$ cat config.mk
export PLATFORM = asap7
export DESIGN_NAME = ttc_intr_sched19
export DESIGN_NICKNAME = d
export VERILOG_FILES = /design/src/rtl/ttc_intr_sched19.sv
export SDC_FILE = /design/constraint.sdc
export NUM_CORES = 1
export LEC_CHECK = 0
export BUFFER_PORTS_ARGS = -buffer_cell BUFx2_ASAP7_75t_R
export CORE_ASPECT_RATIO = 0.5
export CORE_MARGIN = 1.5
export CORE_UTILIZATION = 46
export CORNER = TC
export CTS_BUF_LIST = BUFx8_ASAP7_75t_R
export DETAILED_ROUTE_END_ITERATION = 12
export PLACE_DENSITY = 0.72
export REMOVE_ABC_BUFFERS = 1
export SLEW_MARGIN = 25
export SYNTH_ARGS = -nofsm -noshare
export SYNTH_HDL_FRONTEND = slang
export SYNTH_SLANG_ARGS = --single-unit
$ cat constraint.sdc
# times in ps, capacitances in fF
create_clock -name pclk19 -period 281 [get_ports pclk19]
set_input_delay 56.2 -clock pclk19 [delete_from_list [all_inputs] [get_ports pclk19]]
set_output_delay 56.2 -clock pclk19 [all_outputs]
set_load 2 [all_outputs]
$ cat src/rtl/ttc_intr_sched19.sv
// ttc_intr_sched19: three-channel timer interrupt scheduler with ack/clear handshake,
// fixed or round-robin arbitration, and an optional acknowledge timeout.
module ttc_intr_sched19 #(
  parameter logic [7:0] ACK_TIMEOUT = 8'd200,
  parameter int         HOLDOFF     = 2
) (
  input  logic       pclk19,
  input  logic       n_p_reset19,
  input  logic [2:0] chan_intr19,
  input  logic       cfg_sel19,
  input  logic [7:0] pwdata19,
  input  logic       ack19,
  output logic       irq19,
  output logic [1:0] irq_id19,
  output logic [2:0] clear_interrupt19,
  output logic [4:0] cfg_out19,
  output logic       timeout_flag19
);
  typedef enum logic [1:0] {IDLE, ASSERT, CLEAR, HOLD} state_t;
  state_t     state;
  logic [1:0] id, last_grant, grant, c0, c1, c2;
  logic [7:0] ack_cnt;
  logic [2:0] hold_cnt;
  logic [3:0] elig;
  logic       en_next, timeout, unused_bits;
  function automatic logic [1:0] nxt(input logic [1:0] x);
    return x == 2'd2 ? 2'd0 : x + 2'd1;
  endfunction
  assign unused_bits = ^pwdata19[6:5];
  assign elig = {1'b0, chan_intr19 & cfg_out19[3:1] & {3{cfg_out19[0]}}};
  // a disabling write aborts ASSERT/HOLD on the same edge it is written
  assign en_next = cfg_sel19 ? pwdata19[0] : cfg_out19[0];
  assign timeout = ACK_TIMEOUT != 8'd0 && ack_cnt == ACK_TIMEOUT - 8'd1;
  assign c0 = nxt(last_grant);
  assign c1 = nxt(c0);
  assign c2 = nxt(c1);
  assign grant = !cfg_out19[4] ? (elig[0] ? 2'd0 : elig[1] ? 2'd1 : 2'd2)
                               : (elig[c0] ? c0 : elig[c1] ? c1 : c2);
  assign irq19 = state == ASSERT;
  assign irq_id19 = irq19 ? id : 2'd0;
  assign clear_interrupt19 = state == CLEAR ? 3'b001 << id : 3'd0;
  always_ff @(posedge pclk19 or negedge n_p_reset19) begin
    if (!n_p_reset19) begin
      state          <= IDLE;
      id             <= 2'd0;
      last_grant     <= 2'd2;
      ack_cnt        <= 8'd0;
      hold_cnt       <= 3'd0;
      cfg_out19      <= 5'd0;
      timeout_flag19 <= 1'b0;
    end else begin
      if (cfg_sel19) cfg_out19 <= pwdata19[4:0];
      if (state == ASSERT && en_next && !ack19 && timeout) timeout_flag19 <= 1'b1;
      else if (cfg_sel19 && pwdata19[7]) timeout_flag19 <= 1'b0;
      case (state)
        IDLE:
          if (elig != 4'd0) begin
            state      <= ASSERT;
            id         <= grant;
            last_grant <= grant;
            ack_cnt    <= 8'd0;
          end
        ASSERT:
          if (!en_next) state <= IDLE;
          else if (ack19) state <= CLEAR;
          else if (timeout) state <= IDLE;
          else ack_cnt <= ack_cnt + 8'd1;
        CLEAR: begin
          state    <= HOLD;
          hold_cnt <= 3'(HOLDOFF - 1);
        end
        HOLD:
          if (!en_next || hold_cnt == 3'd0) state <= IDLE;
          else hold_cnt <= hold_cnt - 3'd1;
        default: state <= IDLE;
      endcase
    end
  end
endmodule

==> impl_metrics.yaml, run 1 <==
run_status:
  status: "finished clean"
cts:
  cts_hold_buf: 0
  cts_buffer_depth: 2
  worst_skew_pair.late_latency_ps: 45
  htreeDepth: 1
  clk_pin_slew_ps: 16
  postCtsSetupRepairBufs: 1
  tritoncts: "built"
  cts_root_buf: "BUFx8_ASAP7_75t_R"
  cts.sink_count: 22
  cts_made_buffers: 3
  cts-resized-gates: 0
timing:
  report.final.hold_viol_count: 0
  setup_repair_after_global_routing_missed_its_margin: "no"
  relSlewSlack: 0.690
  fin_skew_ps: 1.84
  post-route-worst-setup-slack_ps: 6.14
  final.period_utilization: 0.978
  fin_crit_ps: 275
  setup_viol_count_final: 0
  report.final.slew_viol_count: 0
  totalNegativeSetupSlack_ps: 0
  worst_slew_pin_slew_ps: 99.1
  max_freq_ghz: 3.64
floorplan:
  die_area_um2: 93.6
  initial_utilization: 0.495
  fp-row-count: 16
  die_w_um: 12.3
  floorplan.die.height_um: 7.63
  core-area_um2: 39.9
  count_of_pins_on_the_block_boundary: 27
critical_path:
  cp-endpoint: "clear_interrupt19[1]"
  r2r_cells: 5
  required_time_of_the_critical_path_ps: 225
  data_arrival_critical_path_ps: 219
  critical_path.reg2reg.startpoint: "ack_cnt[1]"
  setup_slack_reg_to_reg_ps: 8
  end_kind: "output port"
  start_kind: "register"
  cp_max_fo: 5
  regToRegEndpoint: "ack_cnt[6]"
  worstSetupPathType: "reg2out"
  setup.worst_path.start: "state[1]"
layout:
  layout.cells.most_common_list: "BUFx2_ASAP7_75t_R (24), DFFASRHQNx1_ASAP7_75t_R (22), TIEHIx1_ASAP7_75t_R (22), INVx1_ASAP7_75t_R (16), BUFx3_ASAP7_75t_R (13)"
  post_route_cells_drive_above_1_share: 0.362
  layout.core_utilization: 0.618
  layout.cell_area.non_filler_um2: 24.7
  post_synthesis_to_final_layout_area_growth_pct: 25.1
  layout.nets: 215
  antenna_cells_inserted: 0
  layout.cells.most_common: "BUFx2_ASAP7_75t_R"
logic_synthesis:
  synth.avg_cell_area_um2: 0.140
  synth.yosys.seq_area_share: 0.423
  post-synth-top-area-fraction: 0.423
  synth.ff_latch_count: 22
  synthSimpleGateAreaFrac: 0.289
  synthesis.area_um2: 19.7
  yosys.cell_types.count: 36
  synth_compound_gate_area_share: 0.197
  largest_family_of_logic_cells_by_synthesized_area: "simple AND/OR/NAND/NOR gates"
  synthAdderAreaFrac: 0
  synthXorXnorAreaFrac: 0.0170
  synth_largest_area_cell: "DFFASRHQNx1_ASAP7_75t_R"
  synth.area.top_cells: "DFFASRHQNx1_ASAP7_75t_R (42%), AO21x1_ASAP7_75t_R (4.9%), NOR2x1_ASAP7_75t_R (4.9%)"
  yosysWarnings: 1
  synthesis.instances: 141
placement:
  postPlaceCellArea_um2: 23.9
  place_congestion: 0.535
  port_buffers: 24
  hpwl_after_detailed_placement_um: 310
  pre_cts_slack_ps: 11.3
pwr:
  worst_ir_drop_vdd_v: 0.00479
  power_leakage_nw: 17.7
  power.density_nw_per_um2: 15600
  total_power_w: 0.000384
worst_hold_path:
  hp-class: "in2async"
global_route:
  overflow: 0
  grt_pass1_vias: 1383
  grt_util_all_layers: 0.0524
  grt_pass1_wl_um: 650
  largest_net_degree_at_the_start_of_global_routing: 23
route:
  wl_um: 397
  ant_nets: 0
  remaining_drc_errors: 0
  avgRoutedWirePerCell_um: 1.72
  via_count: 1566
  drt_first_iter_violations: 34
  drtPass1Iterations: 3
  vias_per_cell: 6.78
flow_run:
  max_cap_viol_count: 0
[metrics by stage]
step | hold slack [ps] | instances
after detailed placement | 59.9 | 226
after global routing | 25.3 | 231
after floorplan | 29.5 | 158
final | 23.2 | 231
after global placement | 58.8 | 226
after CTS | 23.5 | 231
[worst max-delay path: stages, from the launching register on]
cell and delay (ps):
DFFASRHQNx1_ASAP7_75t_R 78, INVx2_ASAP7_75t_R 16, BUFx3_ASAP7_75t_R 22, AND4x2_ASAP7_75t_R 34
BUFx2_ASAP7_75t_R 22
[flip-flops by register name, summed over array words and instances, names as in the netlist]
signal	flops
ack_cnt	8
timeout_flag19	1
state	2
last_grant	1
cfg_out19	5
hold_cnt	3
id	2
[cell families (layout without fill, tap and decap cells)]
| logic type | after synthesis | count (layout) |
|---|---|---|
| AND/OR/NAND/NOR | 59 | 59 |
| buffers and inverters | 24 | 61 |
| flip-flops | 22 | 22 |
| XOR/XNOR | 2 | 2 |
| AO/OA/AOI/OAI | 33 | 33 |
| other | 1 | 22 |
[final cells by class]
class	count	area, um2
Clock buffer	4	0.700
Fill cell	238	15.2
Inverter	20	0.933
Multi-Input combinational cell	94	9.91
Sequential cell	22	8.34
Tap cell	32	0.933
Tie cell	22	0.962
Timing Repair Buffer	37	2.89
[power by group]
part | switching [W] | internal [W] | total (W)
Clock | 0.0000302 | 0.0000483 | 0.0000785
Combinational | 0.0000934 | 0.0000874 | 0.000181
Sequential | 0.0000209 | 0.000104 | 0.000125
[worst min path at each step]
stage	endpoint	from
after floorplan	last_grant[1]	n_p_reset19
after CTS	ack_cnt[0]	n_p_reset19
after global routing	ack_cnt[0]	n_p_reset19
after detailed placement	hold_cnt[2]	hold_cnt[2]
final	ack_cnt[2]	n_p_reset19
after global placement	hold_cnt[2]	hold_cnt[2]
[metal layers]
layer	up-vias	wire (um)	GRT usage
M3	99	176	0.0975
M7	-	0	0
M6	0	0	0
M2	851	166	0.128
M5	0	23	0.0204
M4	24	29	0.0102
M1	592	-	-
[synthesized netlist by cell type, drive strengths merged]
master and instances:
OR2 4, NOR2 11, AOI21 2, OA33 1
INV 20, AO222 1, AO21 11, OA211 5
OR5 2, OAI21 4, OA21 1, OA222 1
AND3 10, OR3 9, NAND2 6, XOR2 1
DFFASRHQN 22, BUF 4, TIEHI 1, AND4 5
OR4 3, OA31 1, AND2 7, NAND3 1
AOI211 2, AND5 1, XNOR2 1, AO32 4
(Power assumes the default switching activity.)
==> run 2, diff against run 1 <==
--- a/config.mk
+++ b/config.mk
@@ -6,5 +6,4 @@
 export NUM_CORES = 1
 export LEC_CHECK = 0
-export BUFFER_PORTS_ARGS = -buffer_cell BUFx2_ASAP7_75t_R
 export CORE_ASPECT_RATIO = 0.5
 export CORE_MARGIN = 1.5
@@ -13,5 +12,7 @@
 export CTS_BUF_LIST = BUFx8_ASAP7_75t_R
 export DETAILED_ROUTE_END_ITERATION = 12
-export PLACE_DENSITY = 0.72
+export DONT_BUFFER_PORTS = 1
+export MAX_ROUTING_LAYER = M5
+export PLACE_DENSITY = 0.66
 export REMOVE_ABC_BUFFERS = 1
 export SLEW_MARGIN = 25
--- a/constraint.sdc
+++ b/constraint.sdc
@@ -3,3 +3,3 @@
 set_input_delay 56.2 -clock pclk19 [delete_from_list [all_inputs] [get_ports pclk19]]
 set_output_delay 56.2 -clock pclk19 [all_outputs]
-set_load 2 [all_outputs]
+set_load 0.5 [all_outputs]
==> impl_metrics.yaml, run 2 (synthesized netlist as in run 1, its figures left out) <==
route:
  avgRoutedWirePerCell_um: 1.89
  ant_nets: 0
  vias_per_cell: 6.91
  drtPass1Iterations: 3
  remaining_drc_errors: 0
  wl_um: 395
  via_count: 1444
  drt_first_iter_violations: 86
layout:
  antenna_cells_inserted: 0
  layout.core_utilization: 0.579
  registers.top_by_ff_count: "ack_cnt"
  post_route_cells_drive_above_1_share: 0.282
  layout.cells.most_common_list: "DFFASRHQNx1_ASAP7_75t_R (22), TIEHIx1_ASAP7_75t_R (22), INVx1_ASAP7_75t_R (16), BUFx3_ASAP7_75t_R (14)"
  largestRegisters: "ack_cnt (8), cfg_out19 (5), hold_cnt (3)"
  layout.nets: 193
  layoutNonFillerInstCount: 209
  post_synthesis_to_final_layout_area_growth_pct: 17.0
  fillers: 209
  largest_reg_flops: 8
floorplan:
  die_area_um2: 93.6
  die_w_um: 12.3
  fp-row-count: 16
  count_of_pins_on_the_block_boundary: 27
  initial_utilization: 0.495
  core-area_um2: 39.9
  floorplan.die.height_um: 7.63
critical_path:
  timing.critical_path.max_delay_family: "flip-flops"
  critical_path.reg2reg.startpoint: "state[1]"
  start_kind: "register"
  cp_max_fo: 6
  setup_slack_reg_to_reg_ps: 26
  cp_cell_sequence: "BUFx3, INVx1, BUFx3, AND3x1"
  required_time_of_the_critical_path_ps: 225
  setup.worst_path.start: "state[0]"
  data_arrival_critical_path_ps: 214
  worstSetupPathType: "reg2out"
  worst_path_max_delay_cell: "DFFASRHQNx1_ASAP7_75t_R"
  end_kind: "output port"
  timing.critical_path.mode_cell: "BUFx3_ASAP7_75t_R"
  timing.critical_path.buf_inv: 3
  worst_path_largest_cell_delay_ps: 79
placement:
  hpwl_after_detailed_placement_um: 305
  place_congestion: 0.576
  port_buffers: 0
  place_inst: 204
cts:
  htreeDepth: 1
  worst_skew_pair.late_latency_ps: 45
  cts.sink_count: 22
  cts_made_buffers: 3
  cts-resized-gates: 0
  cts_root_buf: "BUFx8_ASAP7_75t_R"
  cts_buffer_depth: 2
  clk_pin_slew_ps: 17
  tritoncts: "built"
pwr:
  power_leakage_nw: 16.0
  power.density_nw_per_um2: 15700
  worst_ir_drop_vdd_v: 0.00510
run_status:
  status: "finished clean"
flow_run:
  max_cap_viol_count: 0
timing:
  relSlewSlack: 0.688
  fin_skew_ps: 1.89
  max_freq_ghz: 3.70
  setup_repair_after_global_routing_missed_its_margin: "no"
  setup_viol_count_final: 0
  finalHoldWorstSlack_ps: 13.4
  report.final.slew_viol_count: 0
  report.final.hold_viol_count: 0
  final.period_utilization: 0.962
  fin_crit_ps: 270
  totalNegativeSetupSlack_ps: 0
  worst_slew_pin_slew_ps: 99.9
worst_hold_path:
  hp-class: "in2reg"
  timing.hold.worst.start: "pwdata19[4]"
global_route:
  grt_pass1_wl_um: 662
  largest_net_degree_at_the_start_of_global_routing: 23
  grt_pass1_vias: 1374
  overflow: 0
  grt_util_all_layers: 0.0705
[run 2: changes by cell type in the layout (fill, tap and decap cells not counted), sizes merged]
cell	previous run	this run
BUF	41	19
[run 2: worst reg2reg max path: stages (launching register included)]
cell and delay, ps:
DFFASRHQNx1_ASAP7_75t_R 81, NAND2x1_ASAP7_75t_R 32, NOR2x1_ASAP7_75t_R 24, NAND2x1_ASAP7_75t_R 47
AND3x1_ASAP7_75t_R 34, OR2x2_ASAP7_75t_R 20
[run 2: routing by layer]
layer	routed length, um	vias up	global-route usage	share of wire
M7	0	-	-	0
M2	170	804	0.131	0.43
M3	172	72	0.0978	0.44
M1	-	548	-	-
M6	0	0	-	0
M4	34	20	0.0233	0.086
M5	18	0	0.0122	0.046
[run 2: timing repair]
action	CTS	global route
setup buffers	0	0
hold endpoints to repair	22	0
hold buffers	1	0
[run 2: final cells by class]
class,instances,area (um2),share of cell area
multi-input cells,94,9.91,0.430
inverters,20,0.933,0.0404
clock buffers,4,0.700,0.0303
flip-flops and latches,22,8.34,0.361
tie cells,22,0.962,0.0417
well taps,32,0.933,0.0404
repair buffers,15,1.30,0.0562
[run 2: worst paths after layout]
path	to	cells past startpoint
worst max-delay path	irq_id19[0]	4
worst min-delay path	cfg_out19[4]	1
worst max register to register	ack_cnt[0]	5
worst min register to register	hold_cnt[2]	1
max in group asynchronous	last_grant[1]	1
min in group asynchronous	cfg_out19[0]	1
[run 2: per-stage QoR]
stage	instance area [um2]	worst slack (ps)	total power, W
floorplan	20.1	9.48	0.000243
global placement	22.3	28.5	0.000283
detailed placement	22.3	25.9	0.000285
CTS	23.1	8.82	0.000364
global route	23.1	1.93	0.000378
finish	23.1	10.8	0.000362
[run 2: where the power goes]
part	internal (W)	leakage (nW)	switching, W
registers	0.000104	3.50	0.0000224
logic	0.0000786	11.6	0.0000802
clock network	0.0000483	0.955	0.0000293
total	0.000230	16.0	0.000132
==> run 3, diff against run 2 <==
- ABC_AREA: unset -> 1
==> impl_metrics.yaml, run 3 <==
layout:
  fillers: 238
  registers.top_by_ff_count: "ack_cnt"
  largestRegisters: "ack_cnt (8), cfg_out19 (5), hold_cnt (3)"
  largest_reg_flops: 8
  layout.core_utilization: 0.557
  antenna_cells_inserted: 0
  post_route_cells_drive_above_1_share: 0.193
  layout.nets: 213
  layout.cells.most_common_list: "INVx1_ASAP7_75t_R (27), DFFASRHQNx1_ASAP7_75t_R (22), TIEHIx1_ASAP7_75t_R (22), NAND2x1_ASAP7_75t_R (19), NOR2x1_ASAP7_75t_R (14)"
  layout.cells.most_common: "INVx1_ASAP7_75t_R"
  multi_input_area_um2: 11.8
  seq_area_um2: 8.34
  post_synthesis_to_final_layout_area_growth_pct: 13.0
cts:
  clk_pin_slew_ps: 17
  cts_root_buf: "BUFx8_ASAP7_75t_R"
  tritoncts: "built"
  postCtsSetupRepairBufs: 0
  cts_buffer_depth: 2
  htreeDepth: 1
  cts_made_buffers: 3
  worst_skew_pair.late_latency_ps: 46
  cts.sink_count: 22
placement:
  hpwl_after_detailed_placement_um: 303
  pre_cts_slack_ps: 20.9
  place_congestion: 0.579
  port_buffers: 0
global_route:
  overflow: 0
  largest_net_degree_at_the_start_of_global_routing: 23
  grt_pass1_vias: 1424
  grt_util_all_layers: 0.0662
  grt_pass1_wl_um: 654
critical_path:
  end_kind: "output port"
  required_time_of_the_critical_path_ps: 225
  worstSetupPathType: "reg2out"
  r2r_cells: 8
  cp_max_fo: 6
  data_arrival_critical_path_ps: 214
  start_kind: "register"
logic_synthesis:
  synthesis.instances: 167
  synth.ff_latch_count: 22
  synth.area.top_cells: "DFFASRHQNx1_ASAP7_75t_R (38%), NAND2x1_ASAP7_75t_R (7.5%), OAI21x1_ASAP7_75t_R (6.9%)"
  synthSimpleGateAreaFrac: 0.323
  post-synth-top-area-fraction: 0.377
  synth.top_cells.by_count: "INVx1_ASAP7_75t_R (28), DFFASRHQNx1_ASAP7_75t_R (22), NAND2x1_ASAP7_75t_R (19)"
  postSynth.asyncResetShare: 1.00
  synthXorXnorAreaFrac: 0.0435
  synth_compound_gate_area_share: 0.166
  yosys.cell_types.count: 29
  synth.avg_cell_area_um2: 0.132
  yosys.cell_count.top_type: "INVx1_ASAP7_75t_R"
  synthAdderAreaFrac: 0
  yosysWarnings: 1
  largest_family_of_logic_cells_by_synthesized_area: "simple AND/OR/NAND/NOR gates"
  synthesis.area_um2: 22.1
  synth.yosys.seq_area_share: 0.377
  synth_largest_area_cell: "DFFASRHQNx1_ASAP7_75t_R"
  synth_flop_cell: "DFFASRHQNx1_ASAP7_75t_R"
timing:
  finalHoldWorstSlack_ps: 12.4
  worst_slew_pin_slew_ps: 102
  max_freq_ghz: 3.71
  post-route-worst-setup-slack_ps: 11.1
  report.final.slew_viol_count: 0
  relSlewSlack: 0.682
  final.period_utilization: 0.960
  fin_crit_ps: 270
  setup_viol_count_final: 0
  setup_repair_after_global_routing_missed_its_margin: "no"
  fin_skew_ps: 2.10
  report.final.hold_viol_count: 0
pwr:
  total_power_w: 0.000377
  worst_ir_drop_vdd_v: 0.00390
  power_leakage_nw: 17.5
  power.density_nw_per_um2: 15100
route:
  route.layer.m2.wl_um: 150
  drt_first_iter_violations: 32
  remaining_drc_errors: 0
  ant_nets: 0
  drtPass1Iterations: 3
  detailroute.wirelength.m4_um: 38
  avgRoutedWirePerCell_um: 1.62
  wl_um: 375
  wl_m3_um: 171
  vias_per_cell: 6.21
  via_count: 1434
worst_hold_path:
  holdPathStages: 1
  hp-class: "in2reg"
run_status:
  status: "finished clean"
floorplan:
  count_of_pins_on_the_block_boundary: 27
  initial_utilization: 0.493
  die_w_um: 12.8
  fp-row-count: 17
  floorplan.die.height_um: 7.90
  die_area_um2: 101
  core-area_um2: 44.9
flow_run:
  max_cap_viol_count: 0
-- run 3: what timing repair did --
item / 4_1_cts / 5_1_grt
endpoints found under the hold margin: 22 / 0
endpoints found under the setup margin: 3 / 0
resized for setup: 1 / 0
hold buffers: 1 / 0
-- run 3: cells by family after synthesis --
| family | Yosys count |
|---|---|
| AO/OA/AOI/OAI | 33 |
| XOR/XNOR | 6 |
| buffers and inverters | 35 |
| flip-flops | 22 |
| other | 1 |
| AND/OR/NAND/NOR | 70 |
-- run 3: final timing paths --
kind                                             end  slack, ps    startpoint
worst max register to register            ack_cnt[2]         19  cfg_out19[0]
worst min register to register           hold_cnt[2]         66   hold_cnt[2]
max in group asynchronous              last_grant[1]        211   n_p_reset19
worst min-delay path                    cfg_out19[1]         12   pwdata19[1]
worst max-delay path            clear_interrupt19[0]         11      state[0]
min in group asynchronous               cfg_out19[4]         22   n_p_reset19
-- run 3: cell type report --
| type | count | area share |
|---|---|---|
| Multi-Input combinational cell | 109 | 0.471 |
| Sequential cell | 22 | 0.334 |
| Timing Repair Buffer | 8 | 0.0274 |
| Inverter | 32 | 0.0613 |
| Clock buffer | 4 | 0.0280 |
| Tie cell | 22 | 0.0385 |
| Tap cell | 34 | 0.0397 |
-- run 3: where the power goes --
| group | leakage (nW) | internal [W] | switching (W) |
|---|---|---|---|
| combinational | 13.0 | 0.0000707 | 0.000102 |
| sequential | 3.53 | 0.000100 | 0.0000258 |
| clock | 0.955 | 0.0000483 | 0.0000300 |
| total | 17.5 | 0.000219 | 0.000158 |
-- run 3: worst max-delay path, cell delays in order, from the launching register on --
cell and delay (ps):
DFFASRHQNx1_ASAP7_75t_R 81, INVx2_ASAP7_75t_R 27, NOR2x1_ASAP7_75t_R 28, AND3x1_ASAP7_75t_R 32
-- run 3: stage by stage --
stage          setup TNS, ps  instances  cell area, um2
5_1_grt                    0        231            25.0
3_5_place_dp               0        226            24.2
4_1_cts                    0        231            25.0
6_report                   0        231            25.0
2_1_floorplan          -62.3        185            22.6
3_3_place_gp               0        226            24.2
-- run 3: layer usage --
metal / track usage / vias to the layer above / part of all wire
M3: 0.0957 / 73 / 0.46
M4: 0.0262 / 15 / 0.10
M7: - / - / 0
M2: 0.111 / 777 / 0.40
M5: 0.0160 / 0 / 0.040
M6: - / 0 / 0
M1: - / 569 / -
